[config.mk]
export PLATFORM = ihp-sg13g2
export DESIGN_NAME = triangle_tracker
export DESIGN_NICKNAME = d
export VERILOG_FILES = /design/src/rtl/triangle_pkg.sv /design/src/rtl/comparator_eq.sv /design/src/rtl/sat_counter.sv /design/src/rtl/triangle_tracker.sv
export SDC_FILE = /design/constraint.sdc
export NUM_CORES = 1
export LEC_CHECK = 0
export ABC_AREA = 0
export BUFFER_PORTS_ARGS = -buffer_cell sg13g2_buf_4
export CORE_MARGIN = 20
export CORE_UTILIZATION = 40
export CTS_CLUSTER_SIZE = 8
export DETAILED_ROUTE_END_ITERATION = 6
export HOLD_SLACK_MARGIN = 0.05
export PLACE_DENSITY = 0.56
export SLEW_MARGIN = 20
export SYNTH_ARGS = -nofsm -noshare
export SYNTH_HDL_FRONTEND = slang
export SYNTH_SLANG_ARGS = --single-unit
[constraint.sdc]
create_clock -name clk -period 2.5 [get_ports clk]
set_clock_uncertainty 0.2 [all_clocks]
set_input_delay 0.25 -clock clk [delete_from_list [all_inputs] [get_ports clk]]
set_output_delay 0.25 -clock clk [all_outputs]
set_load 0.02 [all_outputs]
[src/rtl/triangle_pkg.sv]
// Shared types and constants for the triangle-wave tracker.
package triangle_pkg;

  typedef enum logic [1:0] {
    IDLE       = 2'd0,
    PRIME      = 2'd1,
    TRACK_UP   = 2'd2,
    TRACK_DOWN = 2'd3
  } tri_state_t;

  localparam logic DIR_UP   = 1'b1;
  localparam logic DIR_DOWN = 1'b0;

endpackage

[src/rtl/comparator_eq.sv]
// Width-parameterised equality comparator.
module comparator_eq #(
  parameter int W = 8
) (
  input  logic [W-1:0] a,
  input  logic [W-1:0] b,
  output logic         eq
);

  assign eq = (a == b);

endmodule

[src/rtl/sat_counter.sv]
// Width-W up counter with synchronous clear that sticks at all-ones instead of wrapping.
module sat_counter #(
  parameter int W = 16
) (
  input  logic         clk,
  input  logic         rst,
  input  logic         clr,
  input  logic         en,
  output logic [W-1:0] cnt
);

  logic [W-1:0] cnt_q;
  logic [W-1:0] cnt_d;

  always_comb begin
    cnt_d = cnt_q;
    if (clr) begin
      cnt_d = '0;
    end else if (en && !(&cnt_q)) begin
      cnt_d = cnt_q + W'(1);
    end
  end

  always_ff @(posedge clk) begin
    if (!rst) begin
      cnt_q <= '0;
    end else begin
      cnt_q <= cnt_d;
    end
  end

  assign cnt = cnt_q;

endmodule

[src/rtl/triangle_tracker.sv]
// Locks onto an ideal up/down triangle stream, flags turnarounds and bad steps,
// and measures the trough-to-trough period in accepted samples.
module triangle_tracker
  import triangle_pkg::*;
#(
  parameter int N        = 8,
  parameter int PERIOD_W = 16
) (
  input  logic                clk,
  input  logic                rst,
  input  logic                ena,
  input  logic [N-1:0]        sample,
  output logic                dir_up,
  output logic                locked,
  output logic                peak_pulse,
  output logic                trough_pulse,
  output logic [PERIOD_W-1:0] period,
  output logic                period_valid,
  output logic                step_error
);

  localparam logic [N:0] ONE_EXT = {{N{1'b0}}, 1'b1};

  function automatic logic [PERIOD_W-1:0] sat_inc(input logic [PERIOD_W-1:0] v);
    return (&v) ? v : v + PERIOD_W'(1);
  endfunction

  tri_state_t          state_q, state_d;
  logic [N-1:0]        prev_q, prev_d;
  logic                have_trough_q, have_trough_d;
  logic [PERIOD_W-1:0] period_q, period_d;
  logic                dir_up_q, dir_up_d;
  logic                locked_q, locked_d;
  logic                peak_q, peak_d;
  logic                trough_q, trough_d;
  logic                pvalid_q, pvalid_d;
  logic                err_q, err_d;
  logic                cnt_clr, cnt_en;
  logic [PERIOD_W-1:0] count;

  // Extra top bit keeps 2^N-1 -> 0 and 0 -> 2^N-1 from looking like legal steps.
  logic [N:0] prev_ext, samp_ext, prev_plus1, samp_plus1;
  logic       is_up, is_down;

  assign prev_ext   = {1'b0, prev_q};
  assign samp_ext   = {1'b0, sample};
  assign prev_plus1 = prev_ext + ONE_EXT;
  assign samp_plus1 = samp_ext + ONE_EXT;

  comparator_eq #(.W(N+1)) u_cmp_up (
    .a  (samp_ext),
    .b  (prev_plus1),
    .eq (is_up)
  );

  comparator_eq #(.W(N+1)) u_cmp_down (
    .a  (samp_plus1),
    .b  (prev_ext),
    .eq (is_down)
  );

  sat_counter #(.W(PERIOD_W)) u_count (
    .clk (clk),
    .rst (rst),
    .clr (cnt_clr),
    .en  (cnt_en),
    .cnt (count)
  );

  always_comb begin
    state_d       = state_q;
    prev_d        = prev_q;
    have_trough_d = have_trough_q;
    period_d      = period_q;
    peak_d        = 1'b0;
    trough_d      = 1'b0;
    pvalid_d      = 1'b0;
    err_d         = 1'b0;
    cnt_clr       = 1'b0;
    cnt_en        = 1'b0;

    if (ena) begin
      prev_d = sample;
      case (state_q)
        IDLE: begin
          state_d       = PRIME;
          cnt_clr       = 1'b1;
          have_trough_d = 1'b0;
        end
        PRIME: begin
          if (is_up)        state_d = TRACK_UP;
          else if (is_down) state_d = TRACK_DOWN;
          else              err_d   = 1'b1;
        end
        TRACK_UP: begin
          cnt_en = 1'b1;
          if (is_down) begin
            state_d = TRACK_DOWN;
            peak_d  = 1'b1;
          end else if (!is_up) begin
            err_d = 1'b1;
          end
        end
        TRACK_DOWN: begin
          cnt_en = 1'b1;
          if (is_up) begin
            state_d  = TRACK_UP;
            trough_d = 1'b1;
            // The trough sample itself closes the period, hence the +1.
            if (have_trough_q) begin
              period_d = sat_inc(count);
              pvalid_d = 1'b1;
            end
            cnt_clr       = 1'b1;
            have_trough_d = 1'b1;
          end else if (!is_down) begin
            err_d = 1'b1;
          end
        end
        default: state_d = IDLE;
      endcase

      if (err_d) begin
        state_d       = PRIME;
        cnt_clr       = 1'b1;
        have_trough_d = 1'b0;
      end
    end

    dir_up_d = (state_d == TRACK_UP) ? DIR_UP : DIR_DOWN;
    locked_d = (state_d == TRACK_UP) || (state_d == TRACK_DOWN);
  end

  always_ff @(posedge clk) begin
    if (!rst) begin
      state_q       <= IDLE;
      prev_q        <= '0;
      have_trough_q <= 1'b0;
      period_q      <= '0;
      dir_up_q      <= 1'b0;
      locked_q      <= 1'b0;
      peak_q        <= 1'b0;
      trough_q      <= 1'b0;
      pvalid_q      <= 1'b0;
      err_q         <= 1'b0;
    end else begin
      state_q       <= state_d;
      prev_q        <= prev_d;
      have_trough_q <= have_trough_d;
      period_q      <= period_d;
      dir_up_q      <= dir_up_d;
      locked_q      <= locked_d;
      peak_q        <= peak_d;
      trough_q      <= trough_d;
      pvalid_q      <= pvalid_d;
      err_q         <= err_d;
    end
  end

  assign dir_up       = dir_up_q;
  assign locked       = locked_q;
  assign peak_pulse   = peak_q;
  assign trough_pulse = trough_q;
  assign period       = period_q;
  assign period_valid = pvalid_q;
  assign step_error   = err_q;

endmodule

* After elaboration in Yosys (flattened, before gate mapping) *
Cells that the tools add are included.

cells by class
  bitwise gates (word level) = 1
  multipliers = 0
  eq/ne operators = 8
  order comparisons = 0
  shift operators = 0
  muxes and demuxes = 25
  reductions and logical operators = 15
  div/mod/pow operators = 0
  add/sub/neg operators = 3

operators by type and width
  operator                 count
  $add A8 B1 Y9 const B    2
  $add A16 B1 Y16 const B  1
  $mux W16                 1
  $reduce_and A16 Y1       1
  $mux W1                  15
  $mux W2                  5
  $eq A8 B9 Y1             1
  $eq A9 B8 Y1             1
  $reduce_and A3 Y1        3
  $eq A2 B2 Y1 const B     4
  $pmux W2 S4              1
  $reduce_and A4 Y1        2
  $pmux W1 S2              3
  $reduce_or A2 Y1         3
  $ne A3 B3 Y1 const B     1
  $reduce_bool A3 Y1       1
  $eq A2 B1 Y1 const B     1
  $logic_not A2 Y1         1
  $reduce_and A2 Y1        1
  $logic_and A1 B1 Y1      1
  $logic_not A1 Y1         1
  $logic_or A1 B1 Y1       1
  $not A1 Y1               1

storage, ports and cells
  RAM bits = 0
  flip-flop bits (word level) = 49
  word-level logic and storage cells = 63
  bits in read-only memories = 0
  output and inout bits = 22
  bits in latches = 0
  bits of input ports = 11
  memories kept = 0

* Longest topological paths before layout *
Gate-level depths: netlist of run 1.

  depth after elaboration = 10
  depth in mapped cells = 10
  mapped depth without buffers = 6

* Hierarchy *
A second synthesis of run 1 with hierarchy kept.

second synthesis, totals
  cell total of the unflattened synthesis = 325
  area total of the unflattened synthesis = 5196.4 um2

modules (own cells, without submodules)
  module            cells each  instances  sequential area each (um2)  area each (um2)
  triangle_tracker  207         1          1567.6                      3316.7
  sat_counter       94          1          783.8                       1535.0
  comparator_eq     12          2          0.0                         172.4

* Worst setup path after synthesis of run 1 *
OpenSTA, ideal clock, no wires.

  kind = input -> register
  from = in sample[4]
  to = reg period_q[10], in the netlist period[10]
  path buffers = 3
  data arrival time = 1.365 ns
  cell stages on the path = 9
  path slack = 0.797 ns
  library setup time = 0.138 ns
  data required time = 2.162 ns
  cell sequence = xor2_1 > mux2_1 > a22oi_1 > or3_1 > buf_4 > or4_1 > buf_4 > buf_16 > a221oi_1

between the ends
  longest elaborated chain between the ends = 2

RTL lines
  what                                line                     source
  start, declared                     triangle_tracker.sv:12   input logic [N-1:0] sample,
  $eq A8 B9 Y1                        comparator_eq.sv:10      assign eq = (a == b);
  $reduce_and A4 Y1 (no source line)  -
  end signal, assigned                triangle_tracker.sv:150  period_q <= period_d;
  end, declared                       triangle_tracker.sv:31   logic [PERIOD_W-1:0] period_q, period_d;

No other way between the ends.
A chain may end at the register's enable or synchronous reset.

* Worst setup path after layout of run 1 *
  from = in sample[7]
  to = reg u_count.cnt_q[3], in the netlist u_count.cnt[3]

between the ends
  longest elaborated chain between the ends = 9
  elaborated cells on any way between the ends = 14
  those cells by class = 1 x add/sub; 2 x eq/ne; 10 x mux; 1 x reduce/logical

RTL lines
  what                                 line                                             source
  $add A8 B1 Y9                        triangle_tracker.sv:48                           assign samp_plus1 = samp_ext + ONE_EXT;
  $eq A9 B8 Y1                         comparator_eq.sv:10
  $mux W1                              triangle_tracker.sv:92, triangle_tracker.sv:116
  $mux W1                              triangle_tracker.sv:91                           if (is_up) state_d = TRACK_UP;
  $pmux W1 S2                          triangle_tracker.sv:84                           case (state_q)
  $mux W1                              triangle_tracker.sv:82                           if (ena) begin
  $mux W1 *                            triangle_tracker.sv:123                          if (err_d) begin
  $mux W1 *                            triangle_tracker.sv:82
  $reduce_or A2 Y1 (no source line) *  -
  end signal, assigned                 sat_counter.sv:28                                cnt_q <= cnt_d;
  end, declared                        sat_counter.sv:12                                logic [W-1:0] cnt_q;

Mark *: on every way between the ends. The rest lies on a longest branch, timed or not. The select of a mux whose other input is x is not followed.

==> results of run 1 <==
[path summary, 6_finish.rpt]
kind | from | end | cells past startpoint
worst max-delay path | sample[7] | u_count.cnt[3] | 10
worst min register to register | period[6] | period[6] | 2
worst max register to register | u_count.cnt[0] | period[12] | 7
worst min-delay path | period[6] | period[6] | 2
[final cells by class]
cell class / instances / area (um^2) / share of cell area (%)
clock buffers: 9 / 131 / 2.06
inverters: 22 / 120 / 1.89
multi-input cells: 244 / 2630 / 41.4
flip-flops and latches: 48 / 2350 / 37.0
tie cells: 48 / 348 / 5.49
repair buffers: 63 / 773 / 12.2
[cell families after synthesis]
family,count (synthesis),synth area share (%)
and+or+nand+nor,160,28.0
DFF,48,44.2
other,1,0.136
xor gates and xnor gates,29,7.91
AOI/OAI and AO/OA,43,9.24
muxes,12,4.20
buffers and inverters,43,6.31
[synth_stat cells (all sizes together) (12+ instances only)]
cell type	n	share of area, %
a21oi	16	2.7
xnor2	23	6.3
nor2	19	2.6
a221oi	16	4.4
mux2	12	4.2
and2	13	2.2
dfrbpq	48	44
nor3	30	5.3
nand2	33	4.5
inv	22	2.3
buf	21	4.1
nor4	25	5.3
[power groups by stage]
| stage | Sequential, mW | Clock (mW) | Combinational (mW) |
|---|---|---|---|
| finish | 1.05 | 0.289 | 0.100 |
| CTS | 1.05 | 0.301 | 0.0997 |
| floorplan | 1.07 | 0 | 0.0597 |
| global placement | 1.07 | 0 | 0.0899 |
| global route | 1.05 | 0.331 | 0.113 |
| detailed placement | 1.07 | 0 | 0.0907 |
[state kept, by name, indices dropped and copies added (netlist names)]
name,flops
period,16
dir_up,1
peak_pulse,1
trough_pulse,1
state_q,1
period_valid,1
have_trough_q,1
prev_q,8
u_count.cnt,16
step_error,1
locked,1
[critical path, stage by stage]
cell and delay (ns):
dlygate4sd3_1 0.35, buf_4 0.10, xor2_1 0.21, mux2_1 0.21, a22oi_1 0.10, o21ai_1 0.11, a221oi_1 0.25, buf_1 0.22
buf_1 0.21, nor4_1 0.10
[per-stage QoR]
| stage | hold slack (ns) | std cells | cell area [um^2] |
|---|---|---|---|
| after floorplan | 0.0949 | 383 | 5660 |
| after global placement | 0.0987 | 416 | 6070 |
| after detailed placement | 0.101 | 416 | 6070 |
| after CTS | 0.114 | 434 | 6350 |
| after global routing | 0.131 | 434 | 6350 |
| final | 0.108 | 434 | 6350 |
[routing by layer]
| metal | vias up | track usage [%] | wire length [um] |
|---|---|---|---|
| Metal5 | - | 0 | 0 |
| Metal4 | 0 | 0 | 121 |
| Metal3 | 26 | 9.69 | 4620 |
| Metal2 | 1102 | 13.1 | 4750 |
| Metal1 | 1382 | - | - |
[timing repair]
action / in CTS / in global routing
hold buffers: 9 / 0
hold endpoints to repair: 9 / 0
gates resized for setup: 0 / 0
==> flow_summary.html, run 1 <==
<table>
<tr><th>Metric</th><th>Value</th></tr>
<tr><th colspan="2">Run status</th></tr>
<tr><td>Run status</td><td>complete, no violations</td></tr>
<tr><th colspan="2">Floorplan</th></tr>
<tr><td>Horizontal die dimension</td><td>155 um</td></tr>
<tr><td>I/O pin count</td><td>33</td></tr>
<tr><td>Std-Cell Core Area</td><td>0.0126 mm^2</td></tr>
<tr><td>Starting density of the core</td><td>42.3%</td></tr>
<tr><td>Cell Rows</td><td>29</td></tr>
<tr><td>Die boundary height</td><td>155 um</td></tr>
<tr><td>Full die area</td><td>0.0241 mm^2</td></tr>
<tr><td>Well Taps</td><td>0</td></tr>
<tr><th colspan="2">Pwr</th></tr>
<tr><td>Part of the power in registers</td><td>73.0%</td></tr>
<tr><td>Internal cell power</td><td>1.22 mW</td></tr>
<tr><td>P_leak</td><td>413 nW</td></tr>
<tr><td>Areal power density over the cells</td><td>227 mW/mm^2</td></tr>
<tr><td>Worst IR Drop VDD</td><td>2.46 mV</td></tr>
<tr><td>Switching part of the total</td><td>15.3%</td></tr>
<tr><td>Proportion of power drawn by the clock network</td><td>20.0%</td></tr>
<tr><td>Combinational Power Share</td><td>7.0%</td></tr>
<tr><td>Overall power consumption</td><td>1.44 mW</td></tr>
<tr><td>Switch Pwr</td><td>0.221 mW</td></tr>
<tr><th colspan="2">GRT</th></tr>
<tr><td>Gr ovfl total</td><td>0</td></tr>
<tr><td>Number of global-route vias before repair</td><td>2650</td></tr>
<tr><td>Total global-route track usage</td><td>5.61%</td></tr>
<tr><td>Global-route wire length before repair</td><td>15500 um</td></tr>
<tr><td>Antenna violations before repair</td><td>0</td></tr>
<tr><td>Pin count of the biggest net entering global routing</td><td>9</td></tr>
<tr><th colspan="2">Timing</th></tr>
<tr><td>Setup violations, final</td><td>0</td></tr>
<tr><td>Setup WS post-layout</td><td>0.298 ns</td></tr>
<tr><td>Min Clock Period, post-route</td><td>2.20 ns</td></tr>
<tr><td>Fmax</td><td>0.454 GHz</td></tr>
<tr><td>Final Slew Violations</td><td>0</td></tr>
<tr><td>Part of the cycle the worst path needs</td><td>88.1%</td></tr>
<tr><td>Max-fanout violation count</td><td>0</td></tr>
<tr><td>Worst slew margin relative to its limit</td><td>85.6%</td></tr>
<tr><td>Worst-margin pin slew</td><td>0.362 ns</td></tr>
<tr><td>Setup TNS after final layout</td><td>0 ns</td></tr>
<tr><td>Final-report hold violation count</td><td>0</td></tr>
<tr><td>Unrepaired setup endpoints after global routing</td><td>false</td></tr>
<tr><th colspan="2">Yosys</th></tr>
<tr><td>Unique cell type count in the Yosys netlist</td><td>33</td></tr>
<tr><td>Sequential area share after synthesis</td><td>44.2%</td></tr>
<tr><td>Avg Synthesized Cell Area</td><td>15.8 um^2</td></tr>
<tr><td>Cell count after synthesis</td><td>336</td></tr>
<tr><td>Most frequently used flop master after synthesis</td><td>dfrbpq_1</td></tr>
<tr><td>Flip-flop and latch count after synthesis</td><td>48</td></tr>
<tr><td>Post-Syn Area</td><td>0.00532 mm^2</td></tr>
<tr><td>Total number of yosys warnings</td><td>1</td></tr>
<tr><th colspan="2">Clocking</th></tr>
<tr><td>Number of clock sinks</td><td>48</td></tr>
<tr><td>Clock Pin Slew Worst Setup and Hold Paths</td><td>0.04 ns</td></tr>
<tr><td>Cts bufs inserted</td><td>9</td></tr>
<tr><td>Insertion delay to the later sink of the worst-skew pair</td><td>0.23 ns</td></tr>
<tr><td>Number of levels in the clock H-tree</td><td>3</td></tr>
<tr><td>Clock root cell</td><td>buf_4</td></tr>
<tr><td>CTS tree</td><td>done</td></tr>
<tr><td>Number of setup buffers added after CTS</td><td>0</td></tr>
<tr><td>Largest buffer count on any clock path</td><td>2</td></tr>
<tr><th colspan="2">Detailed routing</th></tr>
<tr><td>Number of nets still failing antenna checks after routing</td><td>0</td></tr>
<tr><td>Via count normalized by instance count</td><td>5.78</td></tr>
<tr><td>Number of DRC markers in iteration 0</td><td>154</td></tr>
<tr><td>Number of iterations in the first detailed-routing pass</td><td>4</td></tr>
<tr><td>Final routed wirelength across all metal layers</td><td>9490 um</td></tr>
<tr><td>Average wire per standard cell</td><td>21.9 um</td></tr>
<tr><td>Drt drc</td><td>0</td></tr>
<tr><td>Vias</td><td>2510</td></tr>
<tr><th colspan="2">Critical path</th></tr>
<tr><td>Class of the most critical setup path</td><td>input port to flip-flop</td></tr>
<tr><td>CP startpoint kind</td><td>input port</td></tr>
<tr><td>Crit Path Max Fanout</td><td>8</td></tr>
<tr><td>Reg2Reg Setup Slack</td><td>0.48 ns</td></tr>
<tr><td>Req. time, crit path</td><td>2.40 ns</td></tr>
<tr><td>Capturing element type of the critical path</td><td>flip-flop</td></tr>
<tr><td>WP data arrival</td><td>2.10 ns</td></tr>
<tr><th colspan="2">Placed design</th></tr>
<tr><td>Count of buffers inserted at the top-level ports</td><td>32</td></tr>
<tr><td>Final weighted congestion in routability-driven placement</td><td>0.472</td></tr>
<tr><td>Pre-CTS setup slack</td><td>0.462 ns</td></tr>
<tr><td>Detailed-placement wirelength estimate</td><td>7520 um</td></tr>
<tr><th colspan="2">Final layout</th></tr>
<tr><td>Total number of nets in the final design</td><td>447</td></tr>
<tr><td>Final Util</td><td>50.5%</td></tr>
<tr><td>Synthesis-to-finish area growth</td><td>19.3%</td></tr>
<tr><td>Layout cell share with drive strength beyond 1</td><td>11.1%</td></tr>
<tr><td>Count of antenna diodes in the layout</td><td>0</td></tr>
<tr><td>Number of fill cells</td><td>757</td></tr>
<tr><td>Commonest cells after routing, fill and taps aside</td><td>dfrbpq_1 (48), tiehi (48), buf_4 (41)</td></tr>
<tr><th colspan="2">Worst hold path</th></tr>
<tr><td>Type of the most critical hold path</td><td>flip-flop to flip-flop</td></tr>
<tr><th colspan="2">Run</th></tr>
<tr><td>Maximum capacitance violations</td><td>0</td></tr>
</table>
Power figures use the tool's default switching activity.
==> run 2: changes to the inputs <==
--- a/config.mk
+++ b/config.mk
@@ -13,6 +13,7 @@
 export DETAILED_ROUTE_END_ITERATION = 6
 export HOLD_SLACK_MARGIN = 0.05
 export PLACE_DENSITY = 0.56
+export REMOVE_ABC_BUFFERS = 1
 export SLEW_MARGIN = 20
 export SYNTH_ARGS = -nofsm -noshare
 export SYNTH_HDL_FRONTEND = slang
==> run 2 against run 1 <==
Non-clock buffer count increased by 2. Combinational power about the same. Sequential share of layout area decreased by 0.084 points. Wire length decreased by 0.96%. Sequential cell count is the same. Critical path type unchanged. Critical endpoint is now period[5].
==> flow_summary.html, run 2 (synthesis gave the netlist of run 1 again) <==
<table>
<tr><th>Metric</th><th>Value</th></tr>
<tr><th colspan="2">Critical path</th></tr>
<tr><td>Capturing element type of the critical path</td><td>flip-flop</td></tr>
<tr><td>Worst stage delay on the critical path</td><td>0.35 ns (about the same)</td></tr>
<tr><td>Crit Path Max Fanout</td><td>8 (unchanged)</td></tr>
<tr><td>Class of the most critical setup path</td><td>input port to flip-flop</td></tr>
<tr><td>Count of buffer and inverter cells on the critical path</td><td>3 (-1)</td></tr>
<tr><td>Worst-path cell chain</td><td>dlygate4sd3_1 &gt; buf_4 &gt; xor2_1 &gt; mux2_1 &gt; a22oi_1 &gt; or3_1 &gt; or4_1 &gt; buf_1 &gt; a221oi_1</td></tr>
<tr><td>Reg2Reg Setup Slack</td><td>0.43 ns (-0.05 ns)</td></tr>
<tr><td>Worst path top cell family by delay</td><td>buffers and inverters</td></tr>
<tr><td>CP startpoint kind</td><td>input port</td></tr>
<tr><td>WP data arrival</td><td>2.10 ns (about the same)</td></tr>
<tr><td>Crit-path slowest cell</td><td>dlygate4sd3_1</td></tr>
<tr><td>Req. time, crit path</td><td>2.37 ns (-0.03 ns)</td></tr>
<tr><th colspan="2">Pwr</th></tr>
<tr><td>Worst IR Drop VDD</td><td>4.56 mV (+86%)</td></tr>
<tr><td>P_leak</td><td>409 nW (-0.91%)</td></tr>
<tr><td>Areal power density over the cells</td><td>229 mW/mm^2 (+0.79%)</td></tr>
<tr><th colspan="2">Placed design</th></tr>
<tr><td>Count of buffers inserted at the top-level ports</td><td>32 (unchanged)</td></tr>
<tr><td>Final weighted congestion in routability-driven placement</td><td>0.479 (+1.5%)</td></tr>
<tr><td>Detailed-placement wirelength estimate</td><td>7280 um (-3.2%)</td></tr>
<tr><td>Cell total after placement</td><td>418 (+0.48%)</td></tr>
<tr><th colspan="2">Worst hold path</th></tr>
<tr><td>Type of the most critical hold path</td><td>flip-flop to flip-flop</td></tr>
<tr><th colspan="2">Timing</th></tr>
<tr><td>Setup TNS after final layout</td><td>0 ns (unchanged)</td></tr>
<tr><td>Min Clock Period, post-route</td><td>2.22 ns (+0.0222 ns)</td></tr>
<tr><td>Part of the cycle the worst path needs</td><td>88.9% (+0.89 points)</td></tr>
<tr><td>Setup violations, final</td><td>0 (unchanged)</td></tr>
<tr><td>Max-fanout violation count</td><td>0 (unchanged)</td></tr>
<tr><td>Final Slew Violations</td><td>0 (unchanged)</td></tr>
<tr><td>Fmax</td><td>0.450 GHz (-1.0%)</td></tr>
<tr><td>Unrepaired setup endpoints after global routing</td><td>false</td></tr>
<tr><td>Final-report hold violation count</td><td>0 (unchanged)</td></tr>
<tr><td>Worst-margin pin slew</td><td>0.515 ns (+0.153 ns)</td></tr>
<tr><td>Worst slew margin relative to its limit</td><td>79.5% (-6.1 points)</td></tr>
<tr><th colspan="2">Detailed routing</th></tr>
<tr><td>Number of DRC markers in iteration 0</td><td>104 (-32%)</td></tr>
<tr><td>Via count normalized by instance count</td><td>5.77 (-0.26%)</td></tr>
<tr><td>Vias</td><td>2515 (+0.20%)</td></tr>
<tr><td>Number of nets still failing antenna checks after routing</td><td>0 (unchanged)</td></tr>
<tr><td>Final routed wirelength across all metal layers</td><td>9400 um (-0.96%)</td></tr>
<tr><td>Drt drc</td><td>0 (unchanged)</td></tr>
<tr><td>Number of iterations in the first detailed-routing pass</td><td>4 (unchanged)</td></tr>
<tr><td>Average wire per standard cell</td><td>21.6 um (-1.4%)</td></tr>
<tr><th colspan="2">Clocking</th></tr>
<tr><td>Insertion delay to the later sink of the worst-skew pair</td><td>0.23 ns (about the same)</td></tr>
<tr><td>CTS tree</td><td>done</td></tr>
<tr><td>Number of cells upsized or downsized after cts</td><td>0 (unchanged)</td></tr>
<tr><td>Cts bufs inserted</td><td>9 (unchanged)</td></tr>
<tr><td>Clock root cell</td><td>buf_4</td></tr>
<tr><td>Number of levels in the clock H-tree</td><td>3 (unchanged)</td></tr>
<tr><td>Number of clock sinks</td><td>48 (unchanged)</td></tr>
<tr><td>Largest buffer count on any clock path</td><td>2 (unchanged)</td></tr>
<tr><td>Clock Pin Slew Worst Setup and Hold Paths</td><td>0.04 ns (about the same)</td></tr>
<tr><th colspan="2">Final layout</th></tr>
<tr><td>Number of fill cells</td><td>757 (unchanged)</td></tr>
<tr><td>Count of antenna diodes in the layout</td><td>0 (unchanged)</td></tr>
<tr><td>Total number of nets in the final design</td><td>449 (+0.45%)</td></tr>
<tr><td>Layout cell share with drive strength beyond 1</td><td>11.0% (-0.051 points)</td></tr>
<tr><td>Storage cell area</td><td>0.00235 mm^2 (unchanged)</td></tr>
<tr><td>Commonest cells after routing, fill and taps aside</td><td>dfrbpq_1 (48), tiehi (48), buf_4 (41)</td></tr>
<tr><td>Final standard cell count with taps included and fillers excluded</td><td>436 (+0.46%)</td></tr>
<tr><td>Synthesis-to-finish area growth</td><td>19.6%</td></tr>
<tr><td>Multi-input gate area</td><td>0.00263 mm^2 (unchanged)</td></tr>
<tr><th colspan="2">Run</th></tr>
<tr><td>Maximum capacitance violations</td><td>0 (unchanged)</td></tr>
<tr><th colspan="2">GRT</th></tr>
<tr><td>Number of global-route vias before repair</td><td>2694 (+1.7%)</td></tr>
<tr><td>Total global-route track usage</td><td>5.63% (+0.012 points)</td></tr>
<tr><td>Pin count of the biggest net entering global routing</td><td>9 (unchanged)</td></tr>
<tr><td>Global-route wire length before repair</td><td>15700 um (+0.79%)</td></tr>
<tr><td>Gr ovfl total</td><td>0 (unchanged)</td></tr>
<tr><td>Antenna violations before repair</td><td>0 (unchanged)</td></tr>
<tr><th colspan="2">Floorplan</th></tr>
<tr><td>Full die area</td><td>0.0241 mm^2 (unchanged)</td></tr>
<tr><td>Std-Cell Core Area</td><td>0.0126 mm^2 (unchanged)</td></tr>
<tr><td>Well Taps</td><td>0 (unchanged)</td></tr>
<tr><td>Die boundary height</td><td>155 um (unchanged)</td></tr>
<tr><td>I/O pin count</td><td>33 (unchanged)</td></tr>
<tr><td>Cell Rows</td><td>29 (unchanged)</td></tr>
<tr><td>Horizontal die dimension</td><td>155 um (unchanged)</td></tr>
<tr><td>Starting density of the core</td><td>42.3% (unchanged)</td></tr>
<tr><th colspan="2">Run status</th></tr>
<tr><td>Run status</td><td>complete, no violations</td></tr>
</table>
## run 2: worst reg2reg max path: stages, from the launching register on
cell      delay, ns
dfrbpq_1       0.28
and4_1         0.21
nand4_1        0.28
nor4_2         0.35
buf_1          0.24
buf_1          0.14
nor3_1         0.06
a221oi_1       0.15
## run 2: metrics by stage
stage / cell area (um^2) / util (%) / power, mW / hold WS, ns / worst slack, ns
2_1_floorplan: 5450 / - / 1.12 / 0.0949 / 0.504
3_3_place_gp: 6090 / 48.4 / 1.16 / 0.100 / 0.443
3_5_place_dp: 6090 / 48.4 / 1.16 / 0.102 / 0.426
4_1_cts: 6360 / 50.6 / 1.47 / 0.116 / 0.294
5_1_grt: 6360 / 50.6 / 1.50 / 0.134 / 0.157
6_report: 6360 / 50.6 / 1.46 / 0.111 / 0.276
## run 2: layout make-up
cell class                 count  area share [%]
clock buffer                   9            2.05
sequential                    48            37.0
inverter                      22            1.88
timing repair buffer          65            12.4
multi-input combinational    244            41.3
tie                           48            5.47
## run 2: path summary, 6_finish.rpt
check / end / from / cells after the start
setup / recovery: period[5] / sample[4] / 9
hold / removal: period[10] / period[10] / 2
setup reg to reg: period[5] / u_count.cnt[0] / 7
hold reg to reg: period[10] / period[10] / 2
## run 2: routing by layer
layer	routed length (um)	track usage, %	part of all wire [%]
Metal5	0	0	0
Metal4	96	0	1.0
Metal3	4790	9.91	51
Metal2	4510	12.9	48
## run 2: power breakdown
| part | internal, mW | switching (mW) |
|---|---|---|
| clock | 0.133 | 0.170 |
| combinational | 0.0433 | 0.0580 |
| sequential | 1.05 | 0.00724 |
| total | 1.22 | 0.236 |
## run 2: what timing repair did
item                                   CTS  global route
setup buffers                            0             0
hold buffers                             9             0
endpoints found under the hold margin    9             0
==> run 3: changes to the inputs <==
--- a/config.mk
+++ b/config.mk
@@ -7,6 +7,7 @@
 export LEC_CHECK = 0
 export ABC_AREA = 0
 export BUFFER_PORTS_ARGS = -buffer_cell sg13g2_buf_4
+export CORE_ASPECT_RATIO = 2
 export CORE_MARGIN = 20
 export CORE_UTILIZATION = 40
 export CTS_CLUSTER_SIZE = 8
==> run 3 against run 2 <==
Wire length shrank 1.6%. Maximum frequency grew 9.2%. Sequential share of layout area grew 0.51 points. Final cell count shrank 2.8%. Worst setup slack gained 0.19 ns.
==> flow_summary.html, run 3 (synthesis gave the netlist of run 1 again) <==
<table>
<tr><th>Metric</th><th>Value</th></tr>
<tr><th colspan="2">Floorplan</th></tr>
<tr><td>Horizontal die dimension</td><td>122 um (-22%)</td></tr>
<tr><td>Die boundary height</td><td>203 um (+31%)</td></tr>
<tr><td>Cell Rows</td><td>42 (+45%)</td></tr>
<tr><td>Full die area</td><td>0.0247 mm^2 (+2.3%)</td></tr>
<tr><td>Well Taps</td><td>0 (unchanged)</td></tr>
<tr><td>Std-Cell Core Area</td><td>0.0129 mm^2 (+2.4%)</td></tr>
<tr><td>I/O pin count</td><td>33 (unchanged)</td></tr>
<tr><td>Starting density of the core</td><td>41.3% (-1.0 points)</td></tr>
<tr><th colspan="2">Placed design</th></tr>
<tr><td>Final weighted congestion in routability-driven placement</td><td>0.485 (+1.1%)</td></tr>
<tr><td>Count of buffers inserted at the top-level ports</td><td>32 (unchanged)</td></tr>
<tr><td>Cell total after placement</td><td>415 (-0.72%)</td></tr>
<tr><td>Detailed-placement wirelength estimate</td><td>7610 um (+4.6%)</td></tr>
<tr><th colspan="2">Critical path</th></tr>
<tr><td>Req. time, crit path</td><td>2.33 ns (-0.04 ns)</td></tr>
<tr><td>Capturing element type of the critical path</td><td>flip-flop</td></tr>
<tr><td>WP data arrival</td><td>1.87 ns (-0.23 ns)</td></tr>
<tr><td>CP startpoint kind</td><td>flip-flop</td></tr>
<tr><td>Crit Path Max Fanout</td><td>8 (unchanged)</td></tr>
<tr><td>Worst-path cell chain</td><td>and4_1 &gt; nand4_1 &gt; nor4_2 &gt; buf_1 &gt; nor3_1 &gt; xnor2_1 &gt; nor4_1</td></tr>
<tr><td>Crit-path slowest cell</td><td>nor4_2</td></tr>
<tr><td>Worst stage delay on the critical path</td><td>0.40 ns (+0.05 ns)</td></tr>
<tr><td>Class of the most critical setup path</td><td>flip-flop to flip-flop</td></tr>
<tr><td>Reg2Reg Setup Slack</td><td>0.46 ns (+0.03 ns)</td></tr>
<tr><th colspan="2">Timing</th></tr>
<tr><td>Final Slew Violations</td><td>0 (unchanged)</td></tr>
<tr><td>Setup TNS after final layout</td><td>0 ns (unchanged)</td></tr>
<tr><td>Min Clock Period, post-route</td><td>2.04 ns (-0.186 ns)</td></tr>
<tr><td>Final-report hold violation count</td><td>0 (unchanged)</td></tr>
<tr><td>Max-fanout violation count</td><td>0 (unchanged)</td></tr>
<tr><td>Fmax</td><td>0.491 GHz (+9.2%)</td></tr>
<tr><td>Worst Hold Slack</td><td>0.0720 ns (-0.0392 ns)</td></tr>
<tr><td>Setup violations, final</td><td>0 (unchanged)</td></tr>
<tr><td>Worst-margin pin slew</td><td>0.356 ns (-0.160 ns)</td></tr>
<tr><td>Worst slew margin relative to its limit</td><td>85.8% (+6.4 points)</td></tr>
<tr><td>Part of the cycle the worst path needs</td><td>81.5% (-7.5 points)</td></tr>
<tr><td>Unrepaired setup endpoints after global routing</td><td>false</td></tr>
<tr><th colspan="2">Clocking</th></tr>
<tr><td>Number of cells upsized or downsized after cts</td><td>0 (unchanged)</td></tr>
<tr><td>Clock Pin Slew Worst Setup and Hold Paths</td><td>0.03 ns (about the same)</td></tr>
<tr><td>CTS tree</td><td>done</td></tr>
<tr><td>Number of clock sinks</td><td>48 (unchanged)</td></tr>
<tr><td>Number of buffers inserted by hold repair at cts</td><td>0 (-9)</td></tr>
<tr><td>Clock root cell</td><td>buf_8</td></tr>
<tr><td>Insertion delay to the later sink of the worst-skew pair</td><td>0.18 ns (-0.05 ns)</td></tr>
<tr><td>Cts bufs inserted</td><td>9 (unchanged)</td></tr>
<tr><td>Number of setup buffers added after CTS</td><td>0 (unchanged)</td></tr>
<tr><td>Number of levels in the clock H-tree</td><td>3 (unchanged)</td></tr>
<tr><td>Largest buffer count on any clock path</td><td>2 (unchanged)</td></tr>
<tr><th colspan="2">Detailed routing</th></tr>
<tr><td>Vias</td><td>2406 (-4.3%)</td></tr>
<tr><td>Drt drc</td><td>0 (unchanged)</td></tr>
<tr><td>Via count normalized by instance count</td><td>5.67 (-1.6%)</td></tr>
<tr><td>Number of DRC markers in iteration 0</td><td>94 (-9.6%)</td></tr>
<tr><td>Final routed wirelength across all metal layers</td><td>9250 um (-1.6%)</td></tr>
<tr><td>Number of iterations in the first detailed-routing pass</td><td>4 (unchanged)</td></tr>
<tr><td>Number of nets still failing antenna checks after routing</td><td>0 (unchanged)</td></tr>
<tr><td>Average wire per standard cell</td><td>21.8 um (+1.2%)</td></tr>
<tr><th colspan="2">Final layout</th></tr>
<tr><td>Final standard cell count with taps included and fillers excluded</td><td>424 (-2.8%)</td></tr>
<tr><td>Total number of nets in the final design</td><td>437 (-2.7%)</td></tr>
<tr><td>Commonest cells after routing, fill and taps aside</td><td>dfrbpq_1 (48), tiehi (48), nand2_1 (33)</td></tr>
<tr><td>Layout cell share with drive strength beyond 1</td><td>11.3% (+0.31 points)</td></tr>
<tr><td>Synthesis-to-finish area growth</td><td>18.0%</td></tr>
<tr><td>Count of antenna diodes in the layout</td><td>0 (unchanged)</td></tr>
<tr><th colspan="2">Pwr</th></tr>
<tr><td>Worst IR Drop VDD</td><td>2.47 mV (-46%)</td></tr>
<tr><td>Areal power density over the cells</td><td>254 mW/mm^2 (+11%)</td></tr>
<tr><td>P_leak</td><td>435 nW (+6.4%)</td></tr>
<tr><th colspan="2">GRT</th></tr>
<tr><td>Gr ovfl total</td><td>0 (unchanged)</td></tr>
<tr><td>Global-route wire length before repair</td><td>14800 um (-5.7%)</td></tr>
<tr><td>Number of global-route vias before repair</td><td>2380 (-12%)</td></tr>
<tr><td>Pin count of the biggest net entering global routing</td><td>9 (unchanged)</td></tr>
<tr><td>Antenna violations before repair</td><td>0 (unchanged)</td></tr>
<tr><td>Total global-route track usage</td><td>5.47% (-0.16 points)</td></tr>
<tr><th colspan="2">Run status</th></tr>
<tr><td>Run status</td><td>complete, no violations</td></tr>
<tr><th colspan="2">Run</th></tr>
<tr><td>Maximum capacitance violations</td><td>0 (unchanged)</td></tr>
<tr><th colspan="2">Worst hold path</th></tr>
<tr><td>Type of the most critical hold path</td><td>input port to flip-flop</td></tr>
</table>
==> run 3: cell count changes in the layout (fill, tap and decap cells not counted) <==
| cell | delta |
|---|---|
| dlygate4sd3_1 | -9 |
| buf_8 | +9 |
| buf_1 | -3 |
| buf_4 | -9 |
==> run 3: final timing paths <==
check                      start              to  cells after the start
hold reg to reg        period[2]       period[2]                      2
setup reg to reg  u_count.cnt[0]  u_count.cnt[4]                      7
hold / removal         sample[7]       prev_q[7]                      3
setup / recovery  u_count.cnt[0]  u_count.cnt[4]                      7
==> run 3: final cells by class <==
type                    instances  area [um^2]
fillers                       786         6600
multi-input cells             244         2630
flip-flops and latches         48         2350
repair buffers                 53          619
tie cells                      48          348
clock buffers                   9          212
inverters                      22          120
==> run 3: critical path, delay by kind of cell, from the launching register on <==
family	cells	cell delay, ns
flip-flops	1	0.26
buffers and inverters	1	0.23
AND/OR/NAND/NOR	5	1.10
XOR/XNOR	1	0.11
==> run 3: per-layer routing <==
layer	global-route usage (%)	routed length, um	part of all wire, %
Metal2	15.7	5730	62
Metal3	7.03	3190	34
Metal4	0	335	3.6
Metal5	0	0	0
==> run 3: report_power, final <==
| part | switching (mW) | total (mW) | internal (mW) |
|---|---|---|---|
| registers | 0.00707 | 1.06 | 1.05 |
| logic | 0.0571 | 0.0922 | 0.0351 |
| clock network | 0.183 | 0.447 | 0.264 |
| total | 0.247 | 1.60 | 1.35 |
==> run 3: per-stage QoR <==
step	utilization (%)	area [um^2]	worst slack [ns]	power [mW]
global route	48.7	6280	0.279	1.66
CTS	48.7	6280	0.443	1.62
global placement	47.1	6060	0.490	1.16
detailed placement	47.1	6060	0.465	1.16
floorplan	-	5450	0.504	1.12
finish	48.7	6280	0.463	1.60
